File: config.mk
export PLATFORM = asap7
export DESIGN_NAME = hazard_ctrl
export DESIGN_NICKNAME = d
export VERILOG_FILES = /design/src/rtl/mips_pkg.sv /design/src/rtl/hazard_detect.sv /design/src/rtl/hazard_ctrl.sv
export SDC_FILE = /design/constraint.sdc
export NUM_CORES = 1
export LEC_CHECK = 0
export ABC_CLOCK_PERIOD_IN_PS = 415
export BUFFER_PORTS_ARGS = -buffer_cell BUFx2_ASAP7_75t_R
export CORE_ASPECT_RATIO = 0.7
export CORE_MARGIN = 0.75
export CORE_UTILIZATION = 30
export CORNER = BC
export DETAILED_ROUTE_END_ITERATION = 10
export PLACE_DENSITY = 0.62
export SKIP_CTS_REPAIR_TIMING = 1
export SYNTH_ARGS = -nofsm -noshare
export SYNTH_HDL_FRONTEND = slang
export SYNTH_SLANG_ARGS = --single-unit
export TNS_END_PERCENT = 100
File: constraint.sdc
# times in ps, capacitances in fF
create_clock -name clk -period 415 [get_ports clk]
set_clock_uncertainty 20 [all_clocks]
set_input_delay 41.5 -clock clk [delete_from_list [all_inputs] [get_ports clk]]
set_output_delay 41.5 -clock clk [all_outputs]
set_load 2 [all_outputs]
File: src/rtl/mips_pkg.sv
// Shared types and constants for the 5-stage MIPS core control logic.
// Holds the hazard controller FSM state encoding and a register-match helper.
package mips_pkg;

  typedef enum logic [1:0] {
    StRun,
    StDrain,
    StHalted
  } state_e;

  localparam logic [4:0] REG_ZERO = 5'd0;

  // r0 is hard-wired to zero, so a write to it never creates a dependency.
  function automatic logic reg_match(
    input logic [4:0] r,
    input logic [4:0] rs,
    input logic [4:0] rt,
    input logic       uses_rs,
    input logic       uses_rt
  );
    return (r != REG_ZERO) && ((uses_rs && (r == rs)) || (uses_rt && (r == rt)));
  endfunction

endpackage

File: src/rtl/hazard_detect.sv
// Combinational load-use and branch-operand hazard detection for the ID stage.
// Produces the raw stall request; the caller decides when it applies.
module hazard_detect
  import mips_pkg::*;
(
  input  logic [4:0] ifid_rs,
  input  logic [4:0] ifid_rt,
  input  logic       uses_rs,
  input  logic       uses_rt,
  input  logic       id_branch,
  input  logic       idex_mem_read,
  input  logic       idex_reg_write,
  input  logic [4:0] idex_wr_reg,
  input  logic       exmem_mem_read,
  input  logic [4:0] exmem_wr_reg,
  output logic       load_use,
  output logic       br_haz,
  output logic       stall
);

  logic ex_match;
  logic mem_match;

  always_comb begin
    ex_match  = reg_match(idex_wr_reg, ifid_rs, ifid_rt, uses_rs, uses_rt);
    mem_match = reg_match(exmem_wr_reg, ifid_rs, ifid_rt, uses_rs, uses_rt);
    load_use  = idex_mem_read && ex_match;
    // Branches resolve in ID, so an ALU result still in EX or a load still in MEM is too late.
    br_haz    = id_branch && ((idex_reg_write && ex_match) || (exmem_mem_read && mem_match));
    stall     = load_use || br_haz;
  end

endmodule

File: src/rtl/hazard_ctrl.sv
// Pipeline hazard and halt controller: stall/flush control, HALT drain sequencing
// and a saturating hazard-stall counter. State updates on the falling clock edge.
module hazard_ctrl
  import mips_pkg::*;
#(
  parameter int unsigned CNT_W     = 16,
  parameter int unsigned DRAIN_MAX = 8
) (
  input  logic             clk,
  input  logic             rst,
  input  logic [4:0]       i_IFID_rs,
  input  logic [4:0]       i_IFID_rt,
  input  logic             i_Uses_rs,
  input  logic             i_Uses_rt,
  input  logic             i_ID_Branch,
  input  logic             i_Take_Branch,
  input  logic             i_ID_Halt,
  input  logic             i_IDEX_MemRead,
  input  logic             i_IDEX_RegWrite,
  input  logic [4:0]       i_IDEX_WrReg,
  input  logic             i_EXMEM_MemRead,
  input  logic [4:0]       i_EXMEM_WrReg,
  input  logic             i_WB_Halt,
  output logic             o_PC_Write,
  output logic             o_IFID_Write,
  output logic             o_IFID_Flush,
  output logic             o_IDEX_Stall,
  output logic             o_Halted,
  output logic             o_Drain_Err,
  output logic [CNT_W-1:0] o_Stall_Count
);

  localparam int unsigned       DrainW    = $clog2(DRAIN_MAX + 1);
  localparam logic [DrainW-1:0] DrainLast = DrainW'(DRAIN_MAX - 1);
  localparam logic [CNT_W-1:0]  CntMax    = {CNT_W{1'b1}};

  state_e            state_q, state_d;
  logic [DrainW-1:0] drain_cnt_q, drain_cnt_d;
  logic [CNT_W-1:0]  stall_cnt_q, stall_cnt_d;
  logic              drain_err_q, drain_err_d;

  logic load_use;
  logic br_haz;
  logic haz_stall;

  hazard_detect u_hazard_detect (
    .ifid_rs       (i_IFID_rs),
    .ifid_rt       (i_IFID_rt),
    .uses_rs       (i_Uses_rs),
    .uses_rt       (i_Uses_rt),
    .id_branch     (i_ID_Branch),
    .idex_mem_read (i_IDEX_MemRead),
    .idex_reg_write(i_IDEX_RegWrite),
    .idex_wr_reg   (i_IDEX_WrReg),
    .exmem_mem_read(i_EXMEM_MemRead),
    .exmem_wr_reg  (i_EXMEM_WrReg),
    .load_use      (load_use),
    .br_haz        (br_haz),
    .stall         (haz_stall)
  );

  always_comb begin
    state_d      = state_q;
    drain_cnt_d  = drain_cnt_q;
    stall_cnt_d  = stall_cnt_q;
    drain_err_d  = drain_err_q;
    o_PC_Write   = 1'b0;
    o_IFID_Write = 1'b0;
    o_IFID_Flush = 1'b0;
    o_IDEX_Stall = 1'b0;

    unique case (state_q)
      StRun: begin
        if (haz_stall) begin
          o_IDEX_Stall = 1'b1;
          if (stall_cnt_q != CntMax) begin
            stall_cnt_d = stall_cnt_q + 1'b1;
          end
        end else if (i_ID_Halt) begin
          // HALT moves on into EX; the fetched instruction behind it is squashed.
          o_IFID_Write = 1'b1;
          o_IFID_Flush = 1'b1;
          drain_cnt_d  = '0;
          state_d      = StDrain;
        end else begin
          o_PC_Write   = 1'b1;
          o_IFID_Write = 1'b1;
          o_IFID_Flush = i_Take_Branch;
        end
      end
      StDrain: begin
        o_IDEX_Stall = 1'b1;
        drain_cnt_d  = drain_cnt_q + 1'b1;
        if (i_WB_Halt) begin
          state_d = StHalted;
        end else if (drain_cnt_q == DrainLast) begin
          state_d     = StHalted;
          drain_err_d = 1'b1;
        end
      end
      StHalted: begin
        o_IDEX_Stall = 1'b1;
      end
      default: begin
        state_d = StRun;
      end
    endcase

    // Reset quiesces every pipeline enable regardless of state.
    if (rst) begin
      o_PC_Write   = 1'b0;
      o_IFID_Write = 1'b0;
      o_IFID_Flush = 1'b0;
      o_IDEX_Stall = 1'b0;
    end
  end

  always_ff @(negedge clk) begin
    if (rst) begin
      state_q     <= StRun;
      drain_cnt_q <= '0;
      stall_cnt_q <= '0;
      drain_err_q <= 1'b0;
    end else begin
      state_q     <= state_d;
      drain_cnt_q <= drain_cnt_d;
      stall_cnt_q <= stall_cnt_d;
      drain_err_q <= drain_err_d;
    end
  end

  assign o_Halted      = (state_q == StHalted);
  assign o_Drain_Err   = drain_err_q;
  assign o_Stall_Count = stall_cnt_q;

endmodule

# ---- Word level (Yosys, flattened, before mapping)
# Index checks and enable logic that the tools add are counted.
dict set report classes {
  addsub 2
  n_eq_ne 11
  mux 22
  n_bitwise 2
  reduce_logical 23
}
# operator n
set op_table {}
lappend op_table {{$eq 5x5->1} 4}
lappend op_table {{$add 16x1->16 const B} 1}
lappend op_table {{$ne 16x16->1 const B} 1}
lappend op_table {{$mux 1} 13}
lappend op_table {{$logic_and 1x1->1} 10}
lappend op_table {{$reduce_bool 5->1} 2}
lappend op_table {{$reduce_and 3->1} 3}
lappend op_table {{$mux 2} 4}
lappend op_table {{$mux 4} 2}
lappend op_table {{$pmux 4 s2} 1}
lappend op_table {{$pmux 2 s3} 1}
lappend op_table {{$add 4x1->4 const B} 1}
lappend op_table {{$eq 4x3->1 const B} 1}
lappend op_table {{$logic_or 1x1->1} 4}
lappend op_table {{$ne 2x2->1 const B} 2}
lappend op_table {{$reduce_and 4->1} 1}
lappend op_table {{$ne 3x3->1 const B} 1}
lappend op_table {{$eq 2x1->1 const B} 1}
lappend op_table {{$eq 2x2->1 const B} 1}
lappend op_table {{$logic_not 2->1} 1}
lappend op_table {{$not 1->1} 2}
lappend op_table {{$pmux 1 s2} 1}
lappend op_table {{$reduce_bool 2->1} 1}
lappend op_table {{$reduce_or 2->1} 1}
dict set report totals {
  regBits 23
  in_bits 31
  output_inout_bits 22
  wordCells 64
}

# ---- Logic depth before layout (Yosys ltp)
# Gate-level depths: netlist of run 1.
dict set report depth {
  depth_word 11
  depth_mapped 9
  depth_no_buf 7
}

# ---- Cells and area by module
# Synthesis of run 1 repeated with hierarchy kept, for this count alone.
dict set report unflattened {
  hier_cells 196
  area_unflattened_um2 24.203
}
# mod n_inst cells_per_inst area_each_um2 seq_area_each_um2
set by_module_without_submodules {}
lappend by_module_without_submodules {hazard_ctrl 1 159 19.304 6.707}
lappend by_module_without_submodules {hazard_detect 1 37 4.899 0.000}

==> results.json, run 1 <==
{
  "cp-endpoint": "o_PC_Write",
  "status": "finished, violations left",
  "async_flop_share": 0,
  "finalHoldViolations": 0,
  "cp.depth": 5,
  "avgSynthCellArea_sq_um": 0.124,
  "areaGrowthSynthToFinish_pct": 29.2,
  "crit_slowest_cell": "DFFLQNx1",
  "overflow": 0,
  "pwr_density_cell_mw_per_mm2": 6160,
  "pin_count": 53,
  "finalSetupTns_ps": -80.7,
  "drv_cap": 0,
  "fin_ws_ps": -24.2,
  "ys_ff_latch": 23,
  "tightest_slew_ps": 87.9,
  "rows": 27,
  "antennaDiodeCount": 0,
  "insertion_delay_ps": 41,
  "drive_gt1_frac": 0.515,
  "tritoncts": "built",
  "ys.flop_type": "DFFLQNx1",
  "io_buffers": 52,
  "track_usage": 0.0576,
  "final_cell_mix": "44 x BUFx2, 27 x INVx1, 25 x BUFx3",
  "start_util": 0.308,
  "critPathBufInv": 1,
  "r2r_slack_ps": 118,
  "setup_viol": 4,
  "peakVddDrop_uv": 2180,
  "reg2reg_from": "o_Stall_Count[0]",
  "wirelength_um": 497,
  "synth_area_leader_cell": "DFFLQNx1",
  "ys_types": 34,
  "hp-class": "reg -> reg",
  "clk_path_buf_depth": 2,
  "r2r_cells": 9,
  "synthCells": 193,
  "synth_area_leaders": "DFFLQNx1 28%, XNOR2x2 9.4%, AO21x1 5.1%, INVx1 5.1%, NOR2x1 5.1%",
  "cts_root_buffer": "BUFx4",
  "pre_cts_slack_ps": -43.6,
  "grt_max_degree": 19,
  "hpwl_um": 408,
  "r2r_end": "o_Stall_Count[5]",
  "cp_data_required_time_ps": 354,
  "max_stage_delay_ps": 45,
  "rsz0062_at_grt": "true",
  "violations": "setup timing",
  "drtIter0Drc": 24,
  "cp_top_family": "simple AND/OR/NAND/NOR gates",
  "synth_top_area_frac": 0.281,
  "core_area_sq_um": 77.6,
  "vias": 1980,
  "p_leak_uw": 0.0213,
  "grt_first_pass_wirelength_um": 820,
  "ant_nets": 0,
  "yosysWarnings": 1,
  "slew_violations": 0,
  "wl_per_cell_um": 1.57,
  "crit_path_end_kind": "output pin",
  "dieArea_sq_um": 109,
  "worst_setup_path_start_kind": "flop",
  "nets": 294,
  "die_w_um": 12.2,
  "drc": 0,
  "finalCoreUtilization": 0.397,
  "first_global_vias": 1926,
  "final_common_cell": "BUFx2",
  "die_h_um": 8.96,
  "cp_max_fo": 3,
  "cts_htree_levels": 1,
  "synth_fp_nets": 224,
  "syn_area_sq_um": 23.9,
  "clkTransAtPathRegs_ps": 17,
  "cts_made_buffers": 3,
  "drtPass1Iterations": 2,
  "cts.sinks": 23,
  "seq_area_frac_synth": 0.281,
  "globalplace.congestion": 0.578,
  "worstSetupPathType": "reg -> out",
  "crit_chain": "NAND2x1 > AO221x1 > NOR2x1 > AND2x2 > BUFx3",
  "viasPerCell": 6.27,
  "slew_headroom": 0.725,
  "arrival_ps": 378,
  "setup.worst_path.start": "state_q[1]"
}
## state kept, by name, summed over array words and instances (netlist names)
name / cells
drain_cnt_q: 4
o_Drain_Err: 1
o_Stall_Count: 16
state_q: 2
## kinds of logic after synthesis
logic type / count (synthesis) / share of synthesized area
AND/OR/NAND/NOR: 73 / 0.299
AO/OA/AOI/OAI: 43 / 0.202
buffers and inverters: 34 / 0.0837
flip-flops: 23 / 0.281
XOR/XNOR: 20 / 0.134
## final cells by class
type                       count  area, sq um
timing repair buffer          71         5.76
fill                         395         46.7
inverter                      28         1.24
multi-input combinational    136         15.1
sequential                    23         6.71
tap                           54         1.57
clock buffer                   4        0.379
## through the flow
step                      std cells  cell area, sq um  hold WS [ps]  total power [uW]
after floorplan                 193              23.9          29.1               126
after global placement          309              30.0          31.1               144
after detailed placement        309              30.0          30.6               144
after CTS                       313              30.3          28.6               189
after global routing            316              30.8          29.9               197
final                           316              30.8          28.8               190
## cell usage after synthesis, types with 3 or more instances
cell	n
OA211x2	5
AND4x1	5
NOR2x1	14
INVx1	28
AND2x2	9
OR5x1	3
AOI211x1	4
OR4x1	6
XNOR2x2	14
XOR2x2	6
DFFLQNx1	23
AND3x2	4
AO21x1	14
BUFx2	3
AND3x1	5
NAND2x1	8
OR3x1	9
OA21x2	11
## layer usage
metal,vias up,global-route usage,wire length (um)
M7,-,0,0
M6,0,0,0
M5,0,0.0155,21
M4,39,0.0201,40
M3,103,0.105,213
M2,1029,0.139,221
M1,809,-,-
## worst min path at each step
stage | startpoint | endpoint | slack (ps) | depth (start not counted)
floorplan | drain_cnt_q[0] | drain_cnt_q[0] | 29 | 1
global placement | drain_cnt_q[0] | drain_cnt_q[0] | 31 | 1
detailed placement | drain_cnt_q[0] | drain_cnt_q[0] | 31 | 1
CTS | drain_cnt_q[0] | drain_cnt_q[0] | 29 | 1
global route | drain_cnt_q[0] | drain_cnt_q[0] | 30 | 1
finish | drain_cnt_q[0] | drain_cnt_q[0] | 29 | 1
## power by group
part	switching (uW)	total, uW	internal (uW)	leakage [uW]
combinational	24.0	57.2	33.1	0.0172
sequential	1.58	86.5	85.0	0.00379
clock	25.5	46.0	20.5	0.000272
## worst register-to-register path, stage delays in order, from the launching register on
cell and delay (ps):
DFFLQNx1 55, OR5x2 46, OR3x1 43, OR3x1 33
NAND3x1 20, BUFx3 17, AND2x6 18, BUFx3 15
OA21x2 15, AOI211x1 7
Note: power is estimated with default switching activity, not from simulation.
==> inputs of run 2 (changes only) <==
Settings changed: ABC_AREA set to 1, PLACE_DENSITY 0.62 to 0.61.
==> run 2 against run 1 <==
Against the previous run: first-iteration DRC count fell by 29%; routed wire length rose by 16%; hold slack improved by 0.86 ps; clock power up 34%; the flow still finishes with violations (setup timing); largest cell class unchanged; sequential cell count unchanged; utilization shrank 0.16 points; sequential share of layout area is 4.2 points lower; design area up 24%; critical path depth is the same.
==> results.json, run 2 <==
{
  "clkTransAtPathRegs_ps": 19,
  "fin_ws_ps": -27.9,
  "synth-simple-area-share": 0.342,
  "multiInputGateArea_sq_um": 20.8,
  "synth_top_area_frac": 0.222,
  "io_buffers": 52,
  "drc": 0,
  "tightest_slew_ps": 83.6,
  "wl_m2_um": 245,
  "drv_cap": 0,
  "internal-power_uw": 155,
  "wl_m3_um": 258,
  "ys_types": 29,
  "r2r_cells": 9,
  "fillers": 503,
  "die_h_um": 9.90,
  "grt_first_pass_wirelength_um": 931,
  "ys_ff_latch": 23,
  "worst_setup_path_start_kind": "flop",
  "start_util": 0.313,
  "final_cell_mix": "47 x BUFx2, 28 x INVx1, 25 x NAND2x1, 25 x OAI21x1, 24 x AOI21x1",
  "highest_layer": "M5",
  "switchingPower_uw": 68.6,
  "track_usage": 0.0542,
  "synth_compound_area_frac": 0.229,
  "rows": 30,
  "cts.sinks": 23,
  "drtIter0Drc": 17,
  "overflow": 0,
  "slew_violations": 0,
  "hold_start": "o_Stall_Count[14]",
  "pwr-share-comb": 0.334,
  "cp_data_required_time_ps": 354,
  "worstSetupPathType": "reg -> out",
  "arrival_ps": 381,
  "ys.flop_type": "DFFLQNx1",
  "vias": 2223,
  "yosys.area_share.adder": 0,
  "reg2reg_from": "o_Stall_Count[1]",
  "rsz0062_at_grt": "true",
  "final_common_cell": "BUFx2",
  "grt_max_degree": 17,
  "die_w_um": 13.5,
  "clk_path_buf_depth": 2,
  "syn_area_sq_um": 30.2,
  "whs_endpoint": "o_Stall_Count[14]",
  "final_cells": 379,
  "dieArea_sq_um": 134,
  "viasPerCell": 5.87,
  "peakVddDrop_uv": 1160,
  "seqPwrFrac": 0.390,
  "synth_area_leaders": "DFFLQNx1 22%, OAI21x1 9.7%, AOI21x1 9.3%, NAND2x1 7.2%, NOR2x1 6.7%",
  "holdWs_ps": 29.7,
  "tritoncts": "built",
  "hold_depth": 3,
  "synth_comb_area_leader": "simple AND/OR/NAND/NOR gates",
  "cp_max_fo": 5,
  "finalCoreUtilization": 0.396,
  "sw_frac_of_total": 0.306,
  "hpwl_um": 486,
  "register_area_sq_um": 6.72,
  "wl_per_cell_um": 1.52,
  "synthCells": 248,
  "nets": 351,
  "setup_viol": 4,
  "yosysWarnings": 1,
  "r2r_slack_ps": 137,
  "cts_htree_levels": 1,
  "finalHoldViolations": 0,
  "core_area_sq_um": 96.7,
  "cts_root_buffer": "BUFx4",
  "wirelength_um": 577,
  "status": "finished, violations left",
  "clockPowerShare": 0.275,
  "first_global_vias": 2156,
  "crit_path_end_kind": "output pin",
  "globalplace.congestion": 0.551,
  "drive_gt1_frac": 0.451,
  "ant_nets": 0,
  "synth_area_leader_cell": "DFFLQNx1",
  "hp-class": "reg -> reg",
  "insertion_delay_ps": 43,
  "violations": "setup timing",
  "async_flop_share": 0,
  "synth_fp_nets": 279,
  "synth_common_cells": "40 x INVx1, 25 x NAND2x1, 25 x OAI21x1",
  "r2r_end": "o_Stall_Count[12]",
  "p_leak_uw": 0.0258,
  "avgSynthCellArea_sq_um": 0.122,
  "pin_count": 53,
  "antennaDiodeCount": 0,
  "placed_cells": 368,
  "pwr_density_cell_mw_per_mm2": 5860,
  "cts_made_buffers": 3,
  "seq_area_frac_synth": 0.222,
  "route.m4.wl_um": 37,
  "areaGrowthSynthToFinish_pct": 26.6,
  "largest_reg_flops": 16,
  "slew_headroom": 0.739,
  "synthXorXnorAreaFrac": 0.117,
  "drtPass1Iterations": 2,
  "synth.most_common_cell": "INVx1"
}
## run 2: worst max-delay path by stage
stage / startpoint / slack (ps) / depth (start not counted) / to
after floorplan: i_EXMEM_WrReg[1] / -23 / 9 / o_Stall_Count[10]
after global placement: i_EXMEM_WrReg[0] / -21 / 11 / o_Stall_Count[13]
after detailed placement: i_IDEX_WrReg[1] / -22 / 12 / o_Stall_Count[14]
after CTS: state_q[0] / -40 / 5 / o_PC_Write
after global routing: state_q[0] / -33 / 5 / o_PC_Write
final: state_q[0] / -28 / 5 / o_PC_Write
## run 2: final cells by class
| class | count | share of cell area |
|---|---|---|
| timing repair buffer | 74 | 0.164 |
| multi-input combinational | 175 | 0.545 |
| tap | 60 | 0.0457 |
| clock buffer | 4 | 0.0141 |
| inverter | 43 | 0.0557 |
| sequential | 23 | 0.176 |
## run 2: per-layer routing
metal  GRT usage  vias to the layer above
M4        0.0151                       46
M2         0.127                     1150
M7             0                        -
M1             -                      927
M3         0.100                      100
M6             0                        0
M5        0.0230                        0
## run 2: metrics by stage
| step | total power (uW) | worst slack [ps] | TNS (ps) | cell area (sq um) |
|---|---|---|---|---|
| 4_1_cts | 220 | -39.8 | -159 | 37.4 |
| 2_1_floorplan | 137 | -23.5 | -312 | 30.4 |
| 6_report | 224 | -27.9 | -110 | 38.2 |
| 5_1_grt | 230 | -32.7 | -130 | 38.2 |
| 3_3_place_gp | 160 | -20.9 | -350 | 36.8 |
| 3_5_place_dp | 160 | -21.6 | -351 | 36.8 |
## run 2: power groups by stage
stage / combinational, uW / sequential (uW) / clock, uW
3_5_place_dp: 69.8 / 90.3 / 0
6_report: 74.9 / 87.4 / 61.7
3_3_place_gp: 69.9 / 90.4 / 0
2_1_floorplan: 45.7 / 91.0 / 0
4_1_cts: 69.9 / 87.3 / 63.0
5_1_grt: 77.9 / 87.5 / 65.0
## run 2: critical path, cell delays in order (launching register included)
cell	delay, ps
DFFLQNx1	42
BUFx3	19
INVx2	7
OR4x2	36
NOR3x1	10
BUFx3	15
## run 2: logic make-up after synthesis
| group | count (synthesis) |
|---|---|
| simple gates | 93 |
| compound gates | 60 |
| buf+inv | 50 |
| flops | 23 |
| xor+xnor | 22 |
==> inputs of run 3 (changes only) <==
Settings changed: BUFFER_PORTS_ARGS -buffer_cell BUFx2_ASAP7_75t_R to not set, CORE_UTILIZATION 30 to 35, DONT_BUFFER_PORTS set to 1.
==> run 3 against run 2 <==
Against the previous run: clock power is 24% lower; sequential power is 0.7% higher; sequential cell count is the same; the flow still finishes with violations (setup timing).
==> results.json, run 3 (synthesis gave the netlist of run 2 again) <==
{
  "status": "finished, violations left",
  "violations": "setup timing",
  "crit_slowest_cell": "DFFLQNx1",
  "pwr_density_cell_mw_per_mm2": 5700,
  "cp.depth": 4,
  "core_area_sq_um": 83.7,
  "clkTransAtPathRegs_ps": 17,
  "arrival_ps": 366,
  "final_cells": 318,
  "hp-class": "reg -> reg",
  "grt_max_degree": 25,
  "hold_depth": 3,
  "areaGrowthSynthToFinish_pct": 10.5,
  "largest_reg_flops": 16,
  "rows": 28,
  "slew_violations": 0,
  "grt_first_pass_wirelength_um": 878,
  "wirelength_um": 532,
  "antennaDiodeCount": 0,
  "fillers": 435,
  "drv_cap": 0,
  "final_cell_mix": "31 x INVx1, 25 x NAND2x1, 25 x OAI21x1",
  "r2r_end": "o_Stall_Count[0]",
  "critPathBufInv": 1,
  "pin_count": 53,
  "finalHoldViolations": 0,
  "hold_start": "o_Stall_Count[14]",
  "crit_path_end_kind": "output pin",
  "die_w_um": 12.6,
  "track_usage": 0.0571,
  "p_total_uw": 190,
  "pre_cts_slack_ps": -12.9,
  "clk_path_buf_depth": 2,
  "fin_ws_ps": -12.9,
  "drc": 0,
  "whs_endpoint": "o_Stall_Count[14]",
  "cp_top_family": "flip-flops",
  "worstSetupPathType": "reg -> out",
  "dieArea_sq_um": 117,
  "start_util": 0.361,
  "cts_made_buffers": 3,
  "reg2reg_from": "o_Stall_Count[0]",
  "cts_root_buffer": "BUFx4",
  "tightest_slew_ps": 83.8,
  "wl_per_cell_um": 1.67,
  "tritoncts": "built",
  "p_leak_uw": 0.0215,
  "peakVddDrop_uv": 2160,
  "viasPerCell": 6.25,
  "cp_data_required_time_ps": 354,
  "final_common_cell": "INVx1",
  "route.m4.wl_um": 45,
  "holdWs_ps": 30.3,
  "setup_viol": 4,
  "r2r_slack_ps": 136,
  "cts.sinks": 23,
  "drive_gt1_frac": 0.317,
  "wl_m3_um": 219,
  "hpwl_um": 444,
  "placed_cells": 307,
  "io_buffers": 0,
  "cp_max_fo": 6,
  "drtPass1Iterations": 2,
  "ant_nets": 0,
  "crit_chain": "AND2x2 > OAI21x1 > BUFx6f > AOI21x1",
  "wl_m2_um": 223,
  "r2r_cells": 9,
  "cts_htree_levels": 1,
  "overflow": 0,
  "vias": 1986,
  "drtIter0Drc": 30,
  "rsz0062_at_grt": "true",
  "globalplace.congestion": 0.551,
  "worst_setup_path_start_kind": "flop",
  "slew_headroom": 0.738,
  "nets": 294,
  "first_global_vias": 1903,
  "die_h_um": 9.27,
  "max_stage_delay_ps": 47,
  "insertion_delay_ps": 42
}
==> run 3: cell types whose count changed in the layout (fill, tap and decap cells not counted) <==
cell	before	now
BUFx12f	1	0
BUFx3	21	13
BUFx2	47	1
DFFLQNx2	1	0
DFFLQNx1	22	23
INVx2	13	10
BUFx12	1	0
INVx1	28	31
BUFx6f	5	4
==> run 3: through the flow <==
stage / setup TNS [ps] / utilization / area, sq um
after global placement: -49.2 / 0.386 / 32.3
after global routing: -65.4 / 0.399 / 33.4
final: -40.0 / 0.399 / 33.4
after CTS: -78.1 / 0.391 / 32.7
after detailed placement: -56.8 / 0.386 / 32.3
after floorplan: -312 / - / 30.4
==> run 3: metal layers <==
metal | part of all wire | global-route usage
M5 | 0.083 | 0.0229
M2 | 0.42 | 0.138
M4 | 0.085 | 0.0205
M6 | 0 | 0
M7 | 0 | 0
M3 | 0.41 | 0.0983
==> run 3: worst max path at each step <==
stage	endpoint	from	slack [ps]
after floorplan	o_Stall_Count[10]	i_EXMEM_WrReg[1]	-23
after global placement	drain_cnt_q[3]	i_EXMEM_WrReg[3]	-11
after detailed placement	o_Stall_Count[14]	i_EXMEM_WrReg[3]	-13
after CTS	o_IDEX_Stall	state_q[0]	-22
after global routing	o_IDEX_Stall	state_q[0]	-19
final	o_IDEX_Stall	state_q[0]	-13
==> run 3: layout make-up <==
cell class	count	area, sq um	area share
inverter	43	2.08	0.0625
multi-input combinational	175	20.8	0.625
tap	56	1.63	0.0489
timing repair buffer	17	1.72	0.0516
clock buffer	4	0.379	0.0114
sequential	23	6.71	0.201
==> run 3: worst register-to-register path, delay by kind of cell, from the launching register on <==
kind            cells  stage delay [ps]
compound gates      1                8
flops               1               60
simple gates        7              161
buf+inv             1               22
==> run 3: report_power, final <==
| group | internal [uW] | total (uW) | switching [uW] |
|---|---|---|---|
| Clock | 20.6 | 46.9 | 26.3 |
| Sequential | 85.6 | 88.0 | 2.35 |
| Combinational | 27.2 | 55.2 | 28.0 |
